### src/rtl/pdm_modulator.sv
// PCM-to-PDM playback modulator: single-sample holding register, linear interpolator
// running at OSR bits per sample, and a saturating 2nd-order sigma-delta loop.
module pdm_modulator #(
  parameter int LOG2_OSR = 7,
  parameter int W        = 24
) (
  input  logic        clk,
  input  logic        rst,
  input  logic        stb_bit,
  input  logic [15:0] pcm_in,
  input  logic        pcm_valid,
  output logic        pcm_ready,
  output logic        pdm_out,
  output logic        underrun
);

  localparam int AW = 16 + LOG2_OSR;
  localparam logic [LOG2_OSR-1:0] CNT_LAST = '1;
  localparam logic signed [W+1:0] SAT_MAX = {3'b000, {(W-1){1'b1}}};
  localparam logic signed [W+1:0] SAT_MIN = -SAT_MAX;
  localparam logic signed [W+1:0] FB_MAG  = (W+2)'(32768);

  logic [15:0]            hold;
  logic                   hold_full;
  logic signed [15:0]     tgt;
  logic signed [16:0]     delta;
  logic signed [AW-1:0]   acc;
  logic [LOG2_OSR-1:0]    bit_cnt;
  logic signed [W-1:0]    i1;
  logic signed [W-1:0]    i2;

  logic signed [15:0]     x;
  logic                   accept;
  logic                   boundary;
  logic signed [W+1:0]    fb;
  logic signed [W+1:0]    i1_sum;
  logic signed [W+1:0]    i2_sum;
  logic signed [W-1:0]    i1_new;
  logic signed [W-1:0]    i2_new;

  function automatic logic signed [W-1:0] sat(input logic signed [W+1:0] v);
    if (v > SAT_MAX)      return SAT_MAX[W-1:0];
    else if (v < SAT_MIN) return SAT_MIN[W-1:0];
    else                  return v[W-1:0];
  endfunction

  assign x         = acc[AW-1:LOG2_OSR];
  assign pcm_ready = !hold_full;
  assign accept    = pcm_valid && !hold_full;
  assign boundary  = stb_bit && (bit_cnt == CNT_LAST);

  // Loop math is done two bits wider than the integrators so the clamp sees the true sum.
  always_comb begin
    fb     = pdm_out ? FB_MAG : -FB_MAG;
    i1_sum = {{2{i1[W-1]}}, i1} + {{(W+2-16){x[15]}}, x} - fb;
    i1_new = sat(i1_sum);
    i2_sum = {{2{i2[W-1]}}, i2} + {{2{i1_new[W-1]}}, i1_new} - fb;
    i2_new = sat(i2_sum);
  end

  always_ff @(posedge clk or posedge rst) begin
    if (rst) begin
      hold      <= '0;
      hold_full <= 1'b0;
      tgt       <= '0;
      delta     <= '0;
      acc       <= '0;
      bit_cnt   <= '0;
      i1        <= '0;
      i2        <= '0;
      pdm_out   <= 1'b0;
      underrun  <= 1'b0;
    end else begin
      underrun <= boundary && !hold_full;
      if (accept) begin
        hold      <= pcm_in;
        hold_full <= 1'b1;
      end
      if (stb_bit) begin
        bit_cnt <= bit_cnt + 1'b1;
        i1      <= i1_new;
        i2      <= i2_new;
        pdm_out <= !i2_new[W-1];
        if (bit_cnt == CNT_LAST) begin
          // Resync to the exact target so interpolation error never accumulates.
          acc <= {tgt, {LOG2_OSR{1'b0}}};
          if (hold_full) begin
            delta     <= {hold[15], hold} - {tgt[15], tgt};
            tgt       <= hold;
            hold_full <= 1'b0;
          end else begin
            delta <= '0;
          end
        end else begin
          acc <= acc + {{(AW-17){delta[16]}}, delta};
        end
      end
    end
  end

endmodule

### config.mk
export PLATFORM = asap7
export DESIGN_NAME = pdm_modulator
export DESIGN_NICKNAME = d
export VERILOG_FILES = /design/src/rtl/pdm_modulator.sv
export SDC_FILE = /design/constraint.sdc
export NUM_CORES = 1
export LEC_CHECK = 0
export ABC_AREA = 1
export BUFFER_PORTS_ARGS = -buffer_cell BUFx2_ASAP7_75t_R
export CAP_MARGIN = 20
export CORE_MARGIN = 2
export CORE_UTILIZATION = 50
export CORNER = BC
export CTS_CLUSTER_SIZE = 12
export DETAILED_ROUTE_END_ITERATION = 8
export PLACE_DENSITY = 0.68
export SLEW_MARGIN = 40
export SYNTH_ARGS = -nofsm -noshare
export SYNTH_HDL_FRONTEND = slang
export SYNTH_SLANG_ARGS = --single-unit
### constraint.sdc
# times in ps, capacitances in fF
create_clock -name clk -period 1755 [get_ports clk]
set_input_delay 175.5 -clock clk [delete_from_list [all_inputs] [get_ports clk]]
set_output_delay 175.5 -clock clk [all_outputs]
set_load 0.5 [all_outputs]
### asap7_excerpts/config.mk
# Excerpt of asap7/config.mk
# The design's config.mk overrides what is set with ?=.
export DONT_USE_CELLS          = *x1p*_ASAP7* *xp*_ASAP7*
export DONT_USE_CELLS          += SDF* ICG*
export IO_PLACER_H             ?= M4
export IO_PLACER_V             ?= M5
export PLACE_DENSITY ?= 0.60
export MIN_ROUTING_LAYER       ?= M2
export MIN_CLK_ROUTING_LAYER   ?= M4
export MAX_ROUTING_LAYER       ?= M7
### asap7_excerpts/tech.lef
# Excerpt of asap7/lef/asap7_tech_1x_201209.lef
LAYER M2
  TYPE ROUTING ;
  DIRECTION HORIZONTAL ;
  WIDTH 0.018 ;
  PITCH 0.045 0.036 ;
END M2
LAYER M3
  TYPE ROUTING ;
  DIRECTION VERTICAL ;
  PITCH 0.036 ;
  WIDTH 0.018 ;
END M3
LAYER M4
  TYPE ROUTING ;
  DIRECTION HORIZONTAL ;
  PITCH 0.048 ;
  WIDTH 0.024 ;
END M4
LAYER M5
  TYPE ROUTING ;
  DIRECTION VERTICAL ;
  PITCH 0.048 ;
  WIDTH 0.024 ;
END M5
LAYER M6
  TYPE ROUTING ;
  DIRECTION HORIZONTAL ;
  PITCH 0.064 ;
  WIDTH 0.032 ;
END M6
LAYER M7
  TYPE ROUTING ;
  DIRECTION VERTICAL ;
  PITCH 0.064 ;
  WIDTH 0.032 ;
  TYPE ROUTING ;
  DIRECTION VERTICAL ;
END M7
# Excerpt of asap7/lef/asap7sc7p5t_28_R_1x_220121a.lef
SITE asap7sc7p5t
  CLASS CORE ;
  SIZE 0.054 BY 0.270 ;
END asap7sc7p5t
### asap7_excerpts/setRC.tcl
# Excerpt of asap7/setRC.tcl
# Resistance in kohm and capacitance in fF, per um of wire. Final timing uses extracted values instead.
set_layer_rc -layer M2 -resistance 4.62311E-02 -capacitance 1.84542E-01
set_layer_rc -layer M3 -resistance 3.63251E-02 -capacitance 1.53955E-01
set_layer_rc -layer M4 -resistance 2.03083E-02 -capacitance 1.89434E-01
set_layer_rc -layer M5 -resistance 1.93005E-02 -capacitance 1.71593E-01
set_layer_rc -layer M6 -resistance 1.18619E-02 -capacitance 1.76146E-01
set_layer_rc -layer M7 -resistance 1.25311E-02 -capacitance 1.47030E-01
set_wire_rc -signal -resistance 3.23151E-02 -capacitance 1.73323E-01
set_wire_rc -clock -resistance 5.13971E-02 -capacitance 1.44549E-01
### asap7_excerpts/cells.lib
/* Excerpt of the cell library that the flow read, with its values unchanged. It holds, for a
   selection of cell families, the type with the most instances after synthesis of run 1. It also
   covers part of the worst setup path after layout of run 1. Delay tables are given for some arcs
   of that path. Units and nominal conditions, the same in each file, are given once. Other cells,
   attributes and tables are omitted. */
/* asap7/lib/NLDM/asap7sc7p5t_AO_RVT_FF_nldm_211120.lib.gz */
library (asap7sc7p5t_AO_RVT_FF_nldm_211120) {
  delay_model : table_lookup;
  capacitive_load_unit (1,ff);
  leakage_power_unit : "1pW";
  time_unit : "1ps";
  voltage_unit : "1V";
  input_threshold_pct_fall : 50;
  input_threshold_pct_rise : 50;
  nom_temperature : 0;
  nom_voltage : 0.77;
  output_threshold_pct_fall : 50;
  output_threshold_pct_rise : 50;
  slew_lower_threshold_pct_fall : 10;
  slew_lower_threshold_pct_rise : 10;
  slew_upper_threshold_pct_fall : 90;
  slew_upper_threshold_pct_rise : 90;
  operating_conditions (PVT_0P77V_0C) {
    process : 1;
    temperature : 0;
    voltage : 0.77;
  }
  lu_table_template (delay_template_7x7_x1) {
    variable_1 : input_net_transition;
    variable_2 : total_output_net_capacitance;
  }
  cell (AOI21x1_ASAP7_75t_R) {
    area : 0.11664;
    leakage_power () {
      value : 80.7926;
    }
    pin (Y) {
      direction : output;
      function : "(!A1 * !B) + (!A2 * !B)";
      timing () {
        related_pin : "A1";
        timing_sense : negative_unate;
        timing_type : combinational;
        cell_rise (delay_template_7x7_x1) {
          index_1 ("5, 10, 20, 40, 80, 160, 320");
          index_2 ("0.36, 0.72, 1.44, 2.88, 5.76, 11.52, 23.04");
          values ( \
            "5.96814, 7.00437, 8.97875, 12.7661, 20.1556, 34.7842, 63.9627", \
            "6.90835, 8.06032, 10.0689, 13.8955, 21.3279, 36.0135, 65.1987", \
            "8.19471, 9.52115, 11.8893, 16.1288, 23.6446, 38.3999, 67.5834", \
            "10.0914, 11.7436, 14.5985, 19.5889, 28.0893, 42.9824, 72.2318", \
            "12.8026, 14.9031, 18.5292, 24.7752, 35.0048, 51.9836, 82.2085", \
            "16.9301, 19.694, 24.4606, 32.3027, 45.0723, 65.3918, 100.019", \
            "23.0616, 26.7893, 33.0203, 43.1364, 59.5542, 85.3671, 126.967" \
          );
        }
      }
    }
    pin (A1) {
      direction : input;
      capacitance : 1.23979;
      rise_capacitance : 1.22328;
      fall_capacitance : 1.23979;
    }
    pin (A2) {
      direction : input;
      capacitance : 1.08977;
      rise_capacitance : 1.08884;
      fall_capacitance : 1.08977;
    }
    pin (B) {
      direction : input;
      capacitance : 1.24162;
      rise_capacitance : 1.24162;
      fall_capacitance : 1.23913;
    }
  }
}
/* asap7/lib/NLDM/asap7sc7p5t_INVBUF_RVT_FF_nldm_220122.lib.gz */
library (asap7sc7p5t_INVBUF_RVT_FF_nldm_211120) {
  cell (INVx1_ASAP7_75t_R) {
    area : 0.04374;
    leakage_power () {
      value : 32.6162;
    }
    pin (Y) {
      direction : output;
      function : "!A";
    }
    pin (A) {
      direction : input;
      capacitance : 0.683716;
      rise_capacitance : 0.683678;
      fall_capacitance : 0.683716;
    }
  }
}
/* asap7/lib/NLDM/asap7sc7p5t_OA_RVT_FF_nldm_211120.lib.gz */
library (asap7sc7p5t_OA_RVT_FF_nldm_211120) {
  lu_table_template (delay_template_7x7_x1) {
    variable_1 : input_net_transition;
    variable_2 : total_output_net_capacitance;
  }
  cell (OAI21x1_ASAP7_75t_R) {
    area : 0.11664;
    leakage_power () {
      value : 91.5746;
    }
    pin (Y) {
      direction : output;
      function : "(!A1 * !A2) + (!B)";
      timing () {
        related_pin : "A2";
        timing_sense : negative_unate;
        timing_type : combinational;
        cell_fall (delay_template_7x7_x1) {
          index_1 ("5, 10, 20, 40, 80, 160, 320");
          index_2 ("0.72, 1.44, 2.88, 5.76, 11.52, 23.04, 46.08");
          values ( \
            "6.1407, 7.62529, 10.5357, 16.291, 27.7669, 50.6991, 96.5487", \
            "7.03989, 8.62288, 11.5487, 17.3292, 28.7951, 51.7664, 97.5718", \
            "8.36556, 10.1542, 13.3661, 19.3591, 30.8321, 53.7934, 99.5353", \
            "10.1684, 12.3779, 16.1787, 22.8269, 34.9538, 57.8568, 103.512", \
            "12.2802, 15.118, 19.957, 28.0669, 41.8763, 65.9036, 111.606", \
            "14.4928, 18.3007, 24.6923, 35.2034, 52.0272, 79.6169, 127.832", \
            "16.2646, 21.3055, 29.7408, 43.5864, 65.4117, 99.0525, 155.253" \
          );
        }
      }
    }
    pin (A1) {
      direction : input;
      capacitance : 1.23921;
      rise_capacitance : 1.23921;
      fall_capacitance : 1.22492;
    }
    pin (A2) {
      direction : input;
      capacitance : 1.07892;
      rise_capacitance : 1.07761;
      fall_capacitance : 1.07892;
    }
    pin (B) {
      direction : input;
      capacitance : 1.37889;
      rise_capacitance : 1.37827;
      fall_capacitance : 1.37889;
    }
  }
}
/* asap7/lib/NLDM/asap7sc7p5t_SIMPLE_RVT_FF_nldm_211120.lib.gz */
library (asap7sc7p5t_SIMPLE_RVT_FF_nldm_250407) {
  cell (NAND2x1_ASAP7_75t_R) {
    area : 0.08748;
    cell_leakage_power : 73.0228;
    leakage_power () {
      value : 73.0228;
    }
    pin (Y) {
      direction : output;
      function : "(!A) + (!B)";
    }
    pin (A) {
      direction : input;
      capacitance : 1.07898;
      rise_capacitance : 1.07898;
      fall_capacitance : 1.04531;
    }
    pin (B) {
      direction : input;
      capacitance : 1.08055;
      rise_capacitance : 1.07894;
      fall_capacitance : 1.08055;
    }
  }
  cell (NOR2x1_ASAP7_75t_R) {
    area : 0.08748;
    cell_leakage_power : 45.8729;
    leakage_power () {
      value : 45.8729;
    }
    pin (Y) {
      direction : output;
      function : "(!A * !B)";
    }
    pin (A) {
      direction : input;
      capacitance : 1.08944;
      rise_capacitance : 1.05275;
      fall_capacitance : 1.08944;
    }
    pin (B) {
      direction : input;
      capacitance : 1.10419;
      rise_capacitance : 1.10419;
      fall_capacitance : 1.10223;
    }
  }
}
/* asap7/lib/NLDM/asap7sc7p5t_SEQ_RVT_FF_nldm_220123.lib */
library (asap7sc7p5t_SEQ_RVT_FF_nldm_220123) {
  lu_table_template (delay_template_7x7) {
    variable_1 : input_net_transition;
    variable_2 : total_output_net_capacitance;
  }
  cell (DFFASRHQNx1_ASAP7_75t_R) {
    area : 0.37908;
    pin (QN) {
      direction : output;
      function : "IQN";
      timing () {
        related_pin : "CLK";
        timing_sense : non_unate;
        timing_type : rising_edge;
        cell_rise (delay_template_7x7) {
          index_1 ("5, 10, 20, 40, 80, 160, 320");
          index_2 ("0.72, 1.44, 2.88, 5.76, 11.52, 23.04, 46.08");
          values ( \
            "36.9439, 40.4758, 46.3054, 55.9834, 72.4464, 103.23, 163.707", \
            "38.459, 42.001, 47.8334, 57.5094, 74.0094, 104.727, 165.441", \
            "41.1668, 44.7092, 50.5411, 60.2201, 76.7139, 107.432, 168.159", \
            "45.1073, 48.6359, 54.4694, 64.1477, 80.6348, 111.372, 172.001", \
            "50.24, 53.786, 59.6159, 69.2883, 85.7843, 116.456, 177.253", \
            "56.9003, 60.432, 66.263, 75.9417, 92.3965, 123.158, 183.723", \
            "64.9872, 68.507, 74.3301, 83.9773, 100.474, 131.281, 191.669" \
          );
        }
      }
    }
    pin (CLK) {
      direction : input;
      capacitance : 0.503152;
      rise_capacitance : 0.503152;
      fall_capacitance : 0.502958;
    }
    pin (D) {
      direction : input;
      capacitance : 0.623429;
      rise_capacitance : 0.623429;
      fall_capacitance : 0.620511;
    }
    pin (RESETN) {
      direction : input;
      capacitance : 0.802909;
      rise_capacitance : 0.802909;
      fall_capacitance : 0.800303;
    }
    pin (SETN) {
      direction : input;
      capacitance : 1.16446;
      rise_capacitance : 1.16211;
      fall_capacitance : 1.16446;
    }
    ff (IQN,IQNN) {
      clear : "!SETN";
      clocked_on : "CLK";
      next_state : "!D";
      preset : "!RESETN";
    }
  }
}
=== After elaboration in Yosys (flattened, before gate mapping) ===
Index checks and enable logic that the tools add are counted.

* Register bits after elaboration: 130
* Bits of input ports: 20
* Output and inout port bits: 3
* Logic and storage cells: 40

* Add/subtract/negate cells: 7
* Magnitude comparators: 4
* Equal/unequal tests: 1
* Muxes and demuxes: 11
* Reductions and logical operators: 7

{| class="wikitable"
|+ Operators with widths
! kind !! count
|-
| two-way mux 24 bit || 4
|-
| > comparator 26 x 24 -> 1 bit (second input constant) || 2
|-
| < comparator 26 x 24 -> 1 bit (second input constant) || 2
|-
| subtractor 26 bit || 2
|-
| two-way mux 26 bit || 1
|-
| adder 24 x 16 -> 25 bit || 1
|-
| adder 24 x 24 -> 25 bit || 1
|-
| adder 23 bit || 1
|-
| two-way mux 23 bit || 1
|-
| two-way mux 17 bit || 1
|-
| subtractor 16 x 16 -> 17 bit || 1
|-
| adder 7 x 1 -> 7 bit (second input constant) || 1
|-
| equality test 7 bit (second input constant) || 1
|-
| two-way mux 1 bit || 4
|-
| logical AND 1 bit || 3
|-
| AND reduction 3 bit || 1
|-
| zero test 1 bit || 2
|-
| AND reduction 2 bit || 1
|}

=== Longest topological paths before layout ===
Gate-level depths: netlist of run 1.

* Depth after elaboration: 11
* Depth in mapped cells: 48
* Gate-level depth less buffers: 46

=== Worst setup path after synthesis of run 1 ===
OpenSTA, ideal clock, no wires.

* Path type: flip-flop to flip-flop
* Start: register acc[7]
* End: register i2[15]
* Library setup time: 15.2 ps
* Data arrival time: 879.4 ps
* Required time: 1739.8 ps
* Setup slack: 860.4 ps
* Stages on the path, launching flop included: 46
* Path buffers: 2
* Period minus slack after synthesis: 894.6 ps
* Cells stage by stage: DFFASRHQNx1 -> BUFx3 -> NOR2x1 -> INVx1 -> FAx1 -> INVx1 -> NOR2x1 -> OAI21x1 -> NOR3x1 -> OAI21x1 -> NAND3x1 -> NAND2x1 -> INVx2 -> FAx1 -> INVx1 -> AOI21x1 -> AOI21x1 -> OAI21x1 -> [... 10 more ...] -> NAND2x1 -> AO21x1 -> NAND2x1 -> INVx1 -> FAx1 -> FAx1 -> INVx1 -> NOR3x1 -> AOI21x1 -> OAI21x1 -> AND2x2 -> AO221x1 -> FAx1 -> OR2x2 -> AOI21x1 -> AOI21x1 -> BUFx6f -> OAI21x1

* Cells in the longest elaborated chain, start to end: 10
* Elaborated cells on any way between the ends: 12
* Classes of those cells: add/sub (4); order compare (4); mux (4)

{| class="wikitable"
|+ RTL lines
! what !! line !! source
|-
| start: declaration || 27 || <nowiki>logic signed [AW-1:0] acc;</nowiki>
|-
| start signal: assignment || 86 || <nowiki>acc <= {tgt, {LOG2_OSR{1'b0}}};</nowiki>
|-
| start signal: assignment || 95 || <nowiki>acc <= acc + {{(AW-17){delta[16]}}, delta};</nowiki>
|-
| adder 24 x 16 -> 25 bit (*) || 55 || <nowiki>i1_sum = {{2{i1[W-1]}}, i1} + {{(W+2-16){x[15]}}, x} - fb;</nowiki>
|-
| subtractor 26 bit (*) || 55 ||
|-
| < comparator 26 x 24 -> 1 bit || 43 || <nowiki>else if (v < SAT_MIN) return SAT_MIN[W-1:0];</nowiki>
|-
| two-way mux 24 bit || 43 ||
|-
| two-way mux 24 bit (*) || 42 || <nowiki>if (v > SAT_MAX) return SAT_MAX[W-1:0];</nowiki>
|-
| net i1_new[1] || 38 || <nowiki>logic signed [W-1:0] i1_new;</nowiki>
|-
| adder 24 x 24 -> 25 bit (*) || 57 || <nowiki>i2_sum = {{2{i2[W-1]}}, i2} + {{2{i1_new[W-1]}}, i1_new} - fb;</nowiki>
|-
| subtractor 26 bit (*) || 57 ||
|-
| < comparator 26 x 24 -> 1 bit || 43 ||
|-
| two-way mux 24 bit || 43 ||
|-
| two-way mux 24 bit (*) || 42 ||
|-
| end signal: assignment || 82 || <nowiki>i2 <= i2_new;</nowiki>
|-
| end: declaration || 30 || <nowiki>logic signed [W-1:0] i2;</nowiki>
|}

The timed path passes the listed nets; every way through them passes the cells marked *.
A chain may end at the register's enable or synchronous reset.

=== Worst setup path after layout of run 1 ===
* Start: register acc[22]
* End: register i2[3]

* Cells in the longest elaborated chain, start to end: 10
* Elaborated cells on any way between the ends: 12
* Classes of those cells: add/sub (4); order compare (4); mux (4)

{| class="wikitable"
|+ RTL lines
! what !! line
|-
| adder 24 x 16 -> 25 bit (*) || 55
|-
| subtractor 26 bit (*) || 55
|-
| < comparator 26 x 24 -> 1 bit || 43
|-
| two-way mux 24 bit || 43
|-
| two-way mux 24 bit (*) || 42
|-
| adder 24 x 24 -> 25 bit (*) || 57
|-
| subtractor 26 bit (*) || 57
|-
| < comparator 26 x 24 -> 1 bit || 43
|-
| two-way mux 24 bit || 43
|-
| two-way mux 24 bit (*) || 42
|}

Every way passes the cells marked *; elsewhere a longest branch is shown, timed or not.

=== Cells and area after synthesis of run 1, for the excerpt's cell types ===
{| class="wikitable"
|+ Instances and area
! cell !! count !! area of all instances (um^2)
|-
| INVx1 || 234 || 10.235
|-
| NOR2x1 || 231 || 20.208
|-
| NAND2x1 || 169 || 14.784
|-
| AOI21x1 || 159 || 18.546
|-
| OAI21x1 || 156 || 18.196
|-
| DFFASRHQNx1 || 130 || 49.280
|-
| types not in the excerpt (42) || 601 || 75.626
|-
| total || 1680 || 206.876
|}

=== Cell delays on the worst setup path of the routed design of run 1 ===
With extracted wires. A load is pins plus wire; the timer also models wire resistance, so a delay can differ from the table's value at that load.

* Path type: flip-flop to flip-flop
* Clock arrival at the launching flip-flop: 64.0 ps

{| class="wikitable"
|+ Arcs
! cell !! pins !! edges !! input wire delay (ps) !! input transition (ps) !! load (fF) !! cell delay (ps) !! arrival at the output (ps)
|-
| DFFASRHQNx1 || CLK->QN || rise->rise || 0.0 || 12.8 || 16.55 || 86.6 || 150.7
|-
| XOR2x2 || A->Y || rise->fall || 2.4 || 111.0 || 8.32 || 51.2 || 204.2
|-
| AND2x4 || A->Y || fall->fall || 0.3 || 28.2 || 4.49 || 22.5 || 227.0
|-
| AOI21x1 || A1->Y || fall->rise || 0.2 || 10.0 || 1.49 || 10.2 || 237.4
|-
| OAI21x1 || B->Y || rise->fall || 0.1 || 14.8 || 4.71 || 17.3 || 254.8
|-
| AOI21x1 || B->Y || fall->rise || 0.5 || 27.0 || 5.84 || 27.5 || 282.8
|-
| OAI21x1 || A2->Y || rise->fall || 0.6 || 41.9 || 2.68 || 15.7 || 299.1
|-
| AO32x1 || A2->Y || fall->fall || 0.3 || 21.2 || 1.83 || 27.4 || 326.8
|-
| FAx1 || CI->CON || fall->rise || 0.1 || 14.7 || 1.94 || 22.9 || 349.8
|-
| FAx1 || CON->SN || rise->fall || 0.0 || 50.3 || 1.91 || 21.2 || 371.1
|-
| XOR2x2 || B->Y || fall->fall || 0.1 || 48.8 || 1.84 || 28.2 || 399.4
|-
| AND2x2 || B->Y || fall->fall || 0.1 || 12.2 || 2.32 || 17.6 || 417.1
|-
| [... 21 more ...] || -- || -- || -- || -- || -- || -- || --
|-
| AOI21x1 || A2->Y || fall->rise || 0.1 || 19.1 || 3.14 || 17.1 || 924.5
|-
| OAI21x1 || A2->Y || rise->fall || 0.3 || 24.6 || 1.66 || 11.1 || 936.0
|-
| AND2x2 || A->Y || fall->fall || 0.1 || 14.2 || 0.58 || 16.5 || 952.6
|-
| AO221x1 || B2->Y || fall->fall || 0.0 || 5.3 || 1.71 || 23.0 || 975.6
|-
| FAx1 || CI->CON || fall->rise || 0.1 || 15.0 || 2.55 || 26.2 || 1001.8
|-
| FAx1 || CON->SN || rise->fall || 0.0 || 55.4 || 1.98 || 22.3 || 1024.1
|-
| OR2x2 || A->Y || fall->fall || 0.1 || 49.3 || 1.47 || 24.6 || 1048.9
|-
| AOI21x1 || B->Y || fall->rise || 0.1 || 9.0 || 2.81 || 14.1 || 1063.2
|-
| AOI21x1 || A1->Y || rise->fall || 0.2 || 21.7 || 6.65 || 22.7 || 1086.1
|-
| BUFx6f || A->Y || fall->fall || 1.4 || 36.9 || 12.20 || 23.3 || 1110.9
|-
| BUFx6f || A->Y || fall->fall || 4.4 || 20.8 || 12.65 || 19.8 || 1135.0
|-
| OAI21x1 || A2->Y || fall->rise || 3.9 || 19.7 || 0.69 || 10.5 || 1149.4
|}

* Data arrival time: 1149.4 ps
* Required time: 1806.7 ps
* Setup slack: 657.3 ps

==> results of run 1 <==
critical path: cells and delay by family, from the launching register on:
kind,cells,cell delay [ps]
and+or+nand+nor,10,200
xor gates and xnor gates,2,79
AOI/OAI and AO/OA,18,326
adders and majority gates,5,187
buffers and inverters,7,165
DFF,1,87
cell usage after synthesis (12+ instances only):
library cell,n
INVx1,234
NOR2x1,231
NAND2x1,169
AOI21x1,159
OAI21x1,156
DFFASRHQNx1,130
AO21x1,120
XOR2x2,91
NAND3x1,43
AND2x2,38
BUFx2,30
XNOR2x2,27
AO22x1,21
OA21x2,21
BUFx6f,20
FAx1,20
NOR3x1,20
OAI22x1,17
AND3x1,16
NAND2x2,15
OR2x2,13
NOR2x2,12
registers in the layout, indices dropped and copies added (netlist names):
name / cells
i2: 24
i1: 24
tgt: 16
delta: 17
underrun: 1
bit_cnt: 7
acc: 23
pdm_out: 1
hold_full: 1
hold: 16
cell families (layout without fill, tap and decap cells):
| family | after synthesis | in the layout | share of synthesized area |
|---|---|---|---|
| fa+ha+maj | 26 | 26 | 0.02354 |
| simple gates | 563 | 563 | 0.2687 |
| compound gates | 521 | 521 | 0.2826 |
| buf+inv | 314 | 311 | 0.08937 |
| flops | 130 | 130 | 0.2382 |
| xor+xnor | 125 | 125 | 0.09740 |
| other cells | 1 | 130 | 0.0002114 |
final cells by class:
type                            instances  area share
Clock buffer                           21     0.01796
Inverter                              244     0.05002
Tap cell                              148     0.01977
Multi-Input combinational cell       1235      0.6369
Timing Repair Buffer                   35     0.01663
Clock inverter                         11    0.006945
Sequential cell                       130      0.2257
Tie cell                              130     0.02604
per-layer routing:
layer	share of wire	global-route usage	vias to the layer above
M7	0	0	-
M6	0	0	0
M5	0.014	0.01591	0
M4	0.061	0.01891	39
M3	0.55	0.1882	479
M2	0.37	0.1792	7927
M1	-	-	5475
worst paths after layout:
check	from	to	slack, ps	depth (start not counted)
setup / recovery	acc[22]$_DFFE_PP0P_	i2[3]$_DFFE_PP0P_	657	42
hold / removal	delta[14]$_DFFE_PP0P_	delta[14]$_DFFE_PP0P_	44	1
setup reg to reg	acc[22]$_DFFE_PP0P_	i2[3]$_DFFE_PP0P_	657	42
hold reg to reg	delta[14]$_DFFE_PP0P_	delta[14]$_DFFE_PP0P_	44	1
max in group asynchronous	rst	tgt[10]$_DFFE_PP0P_	1481	4
min in group asynchronous	rst	bit_cnt[0]$_DFFE_PP0P_	135	2
through the flow:
stage	util	cell area (µm²)	instances	setup WS, ps
2_1_floorplan	-	212.5	1809	860.4
3_3_place_gp	0.5225	211.4	1914	593.7
3_5_place_dp	0.5246	212.3	1920	675.2
4_1_cts	0.5381	217.7	1952	669.8
5_1_grt	0.5396	218.3	1954	611.9
6_report	0.5396	218.3	1954	657.3
==> results.cfg, run 1 <==
[finish]
layout.nets = 1833
final-seq-area_um2 = 49.28
area_delta_synth_final_pct = 5.539
diodes = 0
num-fill-cells = 2162
multiInputGateArea_um2 = 139.1
drive_above_1_share = 0.1711
layout_commonest_cell = INVx1
layout_common_cells = 233 x INVx1, 231 x NOR2x1, 169 x NAND2x1, 159 x AOI21x1, 156 x OAI21x1

[sta]
worst_slew_pin_slew_ps = 169.3
setup_viol = 0
fmax_mhz = 911.0
min_period_ps = 1098
finalHoldViolCount = 0
finClkSkew_ps = 11.55
finalMaxSlewViolations = 0
min_period_over_period = 0.6255
maxSlewHeadroom = 0.4709
hold_ws_ps = 43.71
setup_tns_ps = 0
rsz0062_at_grt = no

[logic_synthesis]
syn_area_per_cell_um2 = 0.1231
ys_warn_count = 1
synth-seq-area-share = 0.2382
async_reset_ff_frac = 1.000
syn_area_um2 = 206.9
synthTopCellsByArea = DFFASRHQNx1 24%, NOR2x1 9.8%, AOI21x1 9.0%
synthCells = 1680
synth_top_area_frac = 0.2382
ys.flop_type = DFFASRHQNx1
synth-seq-cells = 130
ys_types = 48
synth.largest_area_cell = DFFASRHQNx1

[die]
die_h_um = 24.34
ios = 23
rows = 74
die_x_um = 24.34
placeableCoreArea_um2 = 404.6
die_area_um2 = 592.4
start_util = 0.5113

[detailed_routing]
via_count = 13920
routed_wl_mm = 3.964
routed-wl-m4_um = 240
wl_per_cell_um = 2.029
drt_iter0_drc = 262
wl_m2_mm = 1.483
firstDrtPassIters = 4
drc = 0
antenna_left = 0
routed_via_density = 7.124
wl_m3_mm = 2.185

[clock_tree]
cts_sinks = 130
cts_tree = built
cts-buffers-inserted = 17
clk_pin_slew_ps = 13
htree_levels = 4
clock_latency_ps = 70
postCtsSetupRepairBufs = 0
clock-root-buffer = BUFx4
cts_hold_buf = 0
cts_buffer_depth = 2
cts_resized = 0

[run]
cap_violations = 0

[worst_setup_path]
arrival_ps = 1149
crit_type = flop to flop
end_kind = flop
critPathSlowestCell = DFFASRHQNx1
start_kind = flop
slowest_delay_ps = 87
cp_common_cell = AOI21x1
cp.required_ps = 1807
crit_fanout = 24

[grt]
track_usage = 0.08362
grt_remaining_overflow = 0
grt_pass1_vias = 13100
grt_max_degree = 91
grt_pass1_wl_mm = 6.486

[outcome]
status = finished clean

[placement]
io_buffer_count = 22
place_congestion = 0.5967
hpwl_mm = 3.232

[worst_hold_path]
hold_class = flop to flop
Power of run 1 is left out: the tool's default activity adds up to more than one toggle a clock period on the data nets, which glitch-free logic cannot reach.
==> run 2, diff against run 1 <==
--- a/config.mk
+++ b/config.mk
@@ -13,7 +13,7 @@
 export CORNER = BC
 export CTS_CLUSTER_SIZE = 12
 export DETAILED_ROUTE_END_ITERATION = 8
-export PLACE_DENSITY = 0.68
+export PLACE_DENSITY = 0.71
 export SLEW_MARGIN = 40
 export SYNTH_ARGS = -nofsm -noshare
 export SYNTH_HDL_FRONTEND = slang
==> constraint.sdc (replaced) <==
# times in ps, capacitances in fF
create_clock -name clk -period 920 [get_ports clk]
set_input_delay 92 -clock clk [delete_from_list [all_inputs] [get_ports clk]]
set_output_delay 92 -clock clk [all_outputs]
set_load 0.5 [all_outputs]
==> results.cfg, run 2 (synthesis gave the netlist of run 1 again) <==
[clock_tree]
cts-buffers-inserted = 17
cts_sinks = 130
cts_hold_buf = 0
clock-root-buffer = BUFx4
htree_levels = 4
clock_latency_ps = 66
clk_pin_slew_ps = 13
cts_buffer_depth = 2
cts_tree = built

[worst_setup_path]
crit_fanout = 14
end_kind = flop
start_kind = flop
cp_common_cell = AOI21x1
cp_top_family = simple AND/OR/NAND/NOR gates
arrival_ps = 942
path_buf_inv = 7
cp.required_ps = 970
crit_type = flop to flop
slowest_delay_ps = 55
critPathSlowestCell = DFFASRHQNx1

[detailed_routing]
drt_iter0_drc = 267
routed_wl_mm = 4.088
routed-wl-m4_um = 305
wl_m2_mm = 1.543
antenna_left = 0
highest_layer = M6
firstDrtPassIters = 4
wl_per_cell_um = 1.995
wl_m3_mm = 2.204
via_count = 14460
routed_via_density = 7.059
drc = 0

[die]
die_h_um = 24.34
placeableCoreArea_um2 = 404.6
ios = 23
start_util = 0.5113
die_area_um2 = 592.4
rows = 74
die_x_um = 24.34

[grt]
grt_pass1_wl_mm = 6.562
grt_max_degree = 93
grt_remaining_overflow = 0
track_usage = 0.08403
grt_pass1_vias = 13200

[finish]
diodes = 0
layout_commonest_cell = INVx1
area_delta_synth_final_pct = 10.59
finalNonFillerCells = 2049
drive_above_1_share = 0.2167
layout_common_cells = 230 x INVx1, 229 x NOR2x1, 166 x NAND2x1, 159 x AOI21x1, 156 x OAI21x1
layout.nets = 1928
largestRegisters = i1 (24), i2 (24), acc (23)
num-fill-cells = 2122

[sta]
setup_viol = 0
finalHoldViolCount = 0
finClkSkew_ps = 5.890
finalMaxSlewViolations = 0
min_period_over_period = 0.9696
setup_tns_ps = 0
fmax_mhz = 1121
min_period_ps = 892.0
hold_ws_ps = 30.70
worst_slew_pin_slew_ps = 170.5
maxSlewHeadroom = 0.4672
worst_slack_ps = 27.95

[placement]
post-place-ws_ps = -11.08
dp_cells = 1956
hpwl_mm = 3.290
io_buffer_count = 22
place_congestion = 0.5888

[run]
cap_violations = 0

[outcome]
status = finished clean

[worst_hold_path]
hold_class = input port to async pin
==> run 2: changes by cell type in the layout (fill, tap and decap cells not counted), moves of 2 or more <==
cell / before / now
BUFx16f: 2 / 5
NOR2x2: 12 / 14
NAND2x2: 15 / 18
CKINVDCx5p33: 2 / 5
NAND2x1: 169 / 166
BUFx3: 5 / 95
INVx1: 233 / 230
NOR2x1: 231 / 229
==> run 2: timing repair <==
item	CTS	global route
pin swaps	1	34
setup endpoints to repair	14	23
setup buffers	2	53
resized for setup	0	14
gates cloned	0	1
==> run 2: final timing paths <==
path,start,endpoint,slack (ps),cells past startpoint
max,acc[20]$_DFFE_PP0P_,i2[3]$_DFFE_PP0P_,28,40
min,rst,bit_cnt[1]$_DFFE_PP0P_,31,2
max reg2reg,acc[20]$_DFFE_PP0P_,i2[3]$_DFFE_PP0P_,28,40
min reg2reg,i1[0]$_DFFE_PP0P_,i1[0]$_DFFE_PP0P_,43,1
max in group asynchronous,rst,i1[15]$_DFFE_PP0P_,779,4
min in group clk,pcm_in[2],hold[2]$_DFFE_PP0P_,38,2
==> run 2: through the flow <==
stage | instance area [µm²] | util
5_1_grt | 228.8 | 0.5655
2_1_floorplan | 212.5 | -
3_5_place_dp | 215.3 | 0.5321
3_3_place_gp | 215.3 | 0.5321
6_report | 228.8 | 0.5655
4_1_cts | 221.9 | 0.5485
==> run 2: final cells by class <==
type / count / area (µm²) / share of cell area
clock buffer: 20 / 3.907 / 0.01708
tie: 130 / 5.686 / 0.02485
inverter: 244 / 11.01 / 0.04811
clock inverter: 12 / 2.552 / 0.01115
timing repair buffer: 130 / 12.68 / 0.05544
sequential: 130 / 49.28 / 0.2154
tap: 148 / 4.316 / 0.01886
multi-input combinational: 1235 / 139.4 / 0.6091
==> run 2: routing by layer <==
| metal | GRT usage | up-vias |
|---|---|---|
| M1 | - | 5668 |
| M2 | 0.1905 | 8169 |
| M3 | 0.1852 | 587 |
| M4 | 0.01741 | 36 |
| M5 | 0.01101 | 3 |
| M6 | 0 | 0 |
| M7 | 0 | - |
Power of run 2 is left out for the same reason.
==> run 3, diff against run 2 <==
--- a/config.mk
+++ b/config.mk
@@ -13,7 +13,7 @@
 export CORNER = BC
 export CTS_CLUSTER_SIZE = 12
 export DETAILED_ROUTE_END_ITERATION = 8
-export PLACE_DENSITY = 0.71
+export PLACE_DENSITY = 0.68
 export SLEW_MARGIN = 40
 export SYNTH_ARGS = -nofsm -noshare
 export SYNTH_HDL_FRONTEND = slang
==> constraint.sdc (replaced) <==
# times in ps, capacitances in fF
create_clock -name clk -period 960 [get_ports clk]
set_input_delay 96 -clock clk [delete_from_list [all_inputs] [get_ports clk]]
set_output_delay 96 -clock clk [all_outputs]
set_load 0.5 [all_outputs]
==> results.cfg, run 3 (synthesis gave the netlist of run 1 again) <==
[die]
rows = 74
die_area_um2 = 592.4
die_x_um = 24.34
placeableCoreArea_um2 = 404.6
ios = 23
die_h_um = 24.34
start_util = 0.5113

[placement]
place_congestion = 0.5878
io_buffer_count = 22
hpwl_mm = 3.259

[grt]
grtUsagem2 = 0.1845
gr-usage-m4 = 0.02080
track_usage = 0.08363
grt_pass1_wl_mm = 6.458
grt_max_degree = 54
grtUsagem3 = 0.1839
grt_pass1_vias = 12860
busiest_layer = M2
grt_remaining_overflow = 0

[worst_setup_path]
crit_type = flop to flop
end_kind = flop
cp.required_ps = 1011
critPathSlowestCell = DFFASRHQNx1
arrival_ps = 968
crit_fanout = 15
cp_common_cell = AOI21x1
path_buf_inv = 7
cp_top_family = compound AO/OA/AOI/OAI gates
start_kind = flop
slowest_delay_ps = 50

[clock_tree]
htree_levels = 4
cts_tree = built
clk_pin_slew_ps = 13
cts-buffers-inserted = 17
cts_buffer_depth = 2
clock-root-buffer = BUFx4
cts_sinks = 130
cts_hold_buf = 0
clock_latency_ps = 68

[finish]
fin_util = 0.5495
layout_common_cells = 233 x INVx1, 231 x NOR2x1, 169 x NAND2x1, 159 x AOI21x1, 156 x OAI21x1
area_delta_synth_final_pct = 7.470
largestRegisters = i1 (24), i2 (24), acc (23)
layout.nets = 1870
drive_above_1_share = 0.1877
layout_commonest_cell = INVx1
diodes = 0
num-fill-cells = 2099

[sta]
maxSlewHeadroom = 0.4699
setup_tns_ps = 0
fmax_mhz = 1090
finClkSkew_ps = 6.763
min_period_over_period = 0.9554
rsz0062_at_grt = no
worst_slew_pin_slew_ps = 169.6
setup_viol = 0
finalMaxSlewViolations = 0
finalHoldViolCount = 0
min_period_ps = 917.2

[detailed_routing]
antenna_left = 0
firstDrtPassIters = 4
via_count = 14160
drt_iter0_drc = 284
routed_wl_mm = 4.017
routed_via_density = 7.113
drc = 0
wl_per_cell_um = 2.018

[run]
cap_violations = 0

[outcome]
status = finished clean

[worst_hold_path]
hold_class = input port to async pin
==> run 3: cell count changes in the layout (fill, tap and decap cells not counted), moves of 2 or more <==
| cell | previous run | this run |
|---|---|---|
| CKINVDCx5p33 | 5 | 2 |
| INVx1 | 230 | 233 |
| NAND2x1 | 166 | 169 |
| BUFx16f | 5 | 2 |
| NOR2x1 | 229 | 231 |
| BUFx2 | 23 | 21 |
| NAND2x2 | 18 | 15 |
| CKINVDCx6p67 | 1 | 3 |
| NOR2x2 | 14 | 12 |
| BUFx3 | 95 | 42 |
==> run 3: final timing paths <==
| path | slack (ps) | end | cells after the start | startpoint |
|---|---|---|---|---|
| max | 43 | i2[4]$_DFFE_PP0P_ | 43 | i1[0]$_DFFE_PP0P_ |
| min | 38 | bit_cnt[0]$_DFFE_PP0P_ | 2 | rst |
| max reg2reg | 43 | i2[4]$_DFFE_PP0P_ | 43 | i1[0]$_DFFE_PP0P_ |
| min reg2reg | 44 | delta[14]$_DFFE_PP0P_ | 1 | delta[14]$_DFFE_PP0P_ |
| max in group asynchronous | 816 | i1[23]$_DFFE_PP0P_ | 3 | rst |
| min in group clk | 40 | hold[13]$_DFFE_PP0P_ | 2 | pcm_in[13] |
==> run 3: what timing repair did <==
action	in CTS	in global routing
setup buffers	0	27
setup endpoints to repair	0	23
resized for setup	0	0
==> run 3: worst register-to-register path: cells and delay by family, from the launching register on <==
family / cells / stage delay, ps
AO/OA/AOI/OAI: 16 / 285
AND/OR/NAND/NOR: 13 / 218
adder cells (fa/ha/maj): 5 / 151
buffers and inverters: 7 / 133
XOR/XNOR: 2 / 64
flip-flops: 1 / 50
==> run 3: final cells by class <==
cell class / count / area [µm²] / share of cell area
Multi-Input combinational cell: 1235 / 139.1 / 0.6255
Inverter: 244 / 10.92 / 0.04912
Clock buffer: 19 / 3.776 / 0.01698
Tap cell: 148 / 4.316 / 0.01941
Sequential cell: 130 / 49.28 / 0.2217
Clock inverter: 13 / 2.420 / 0.01089
Timing Repair Buffer: 72 / 6.867 / 0.03089
Tie cell: 130 / 5.686 / 0.02558
==> run 3: metal layers <==
layer  routed length, µm  share of wire  vias up
M1                     -              -     5550
M2                  1523           0.38     8081
M3                  2183           0.54      494
M4                   267          0.066       37
M5                    42          0.010        0
M6                     0              0        0
M7                     0              0        -
==> run 3: stage by stage <==
stage	cell area [µm²]	setup WS [ps]	std cells	hold slack [ps]
final	222.3	42.85	1991	38.40
after global routing	222.3	3.949	1991	34.26
after CTS	219.9	11.04	1964	34.61
after detailed placement	213.7	16.89	1932	42.92
after global placement	213.1	28.88	1930	43.24
after floorplan	212.5	65.37	1809	40.01
Power of run 3 is left out for the same reason.
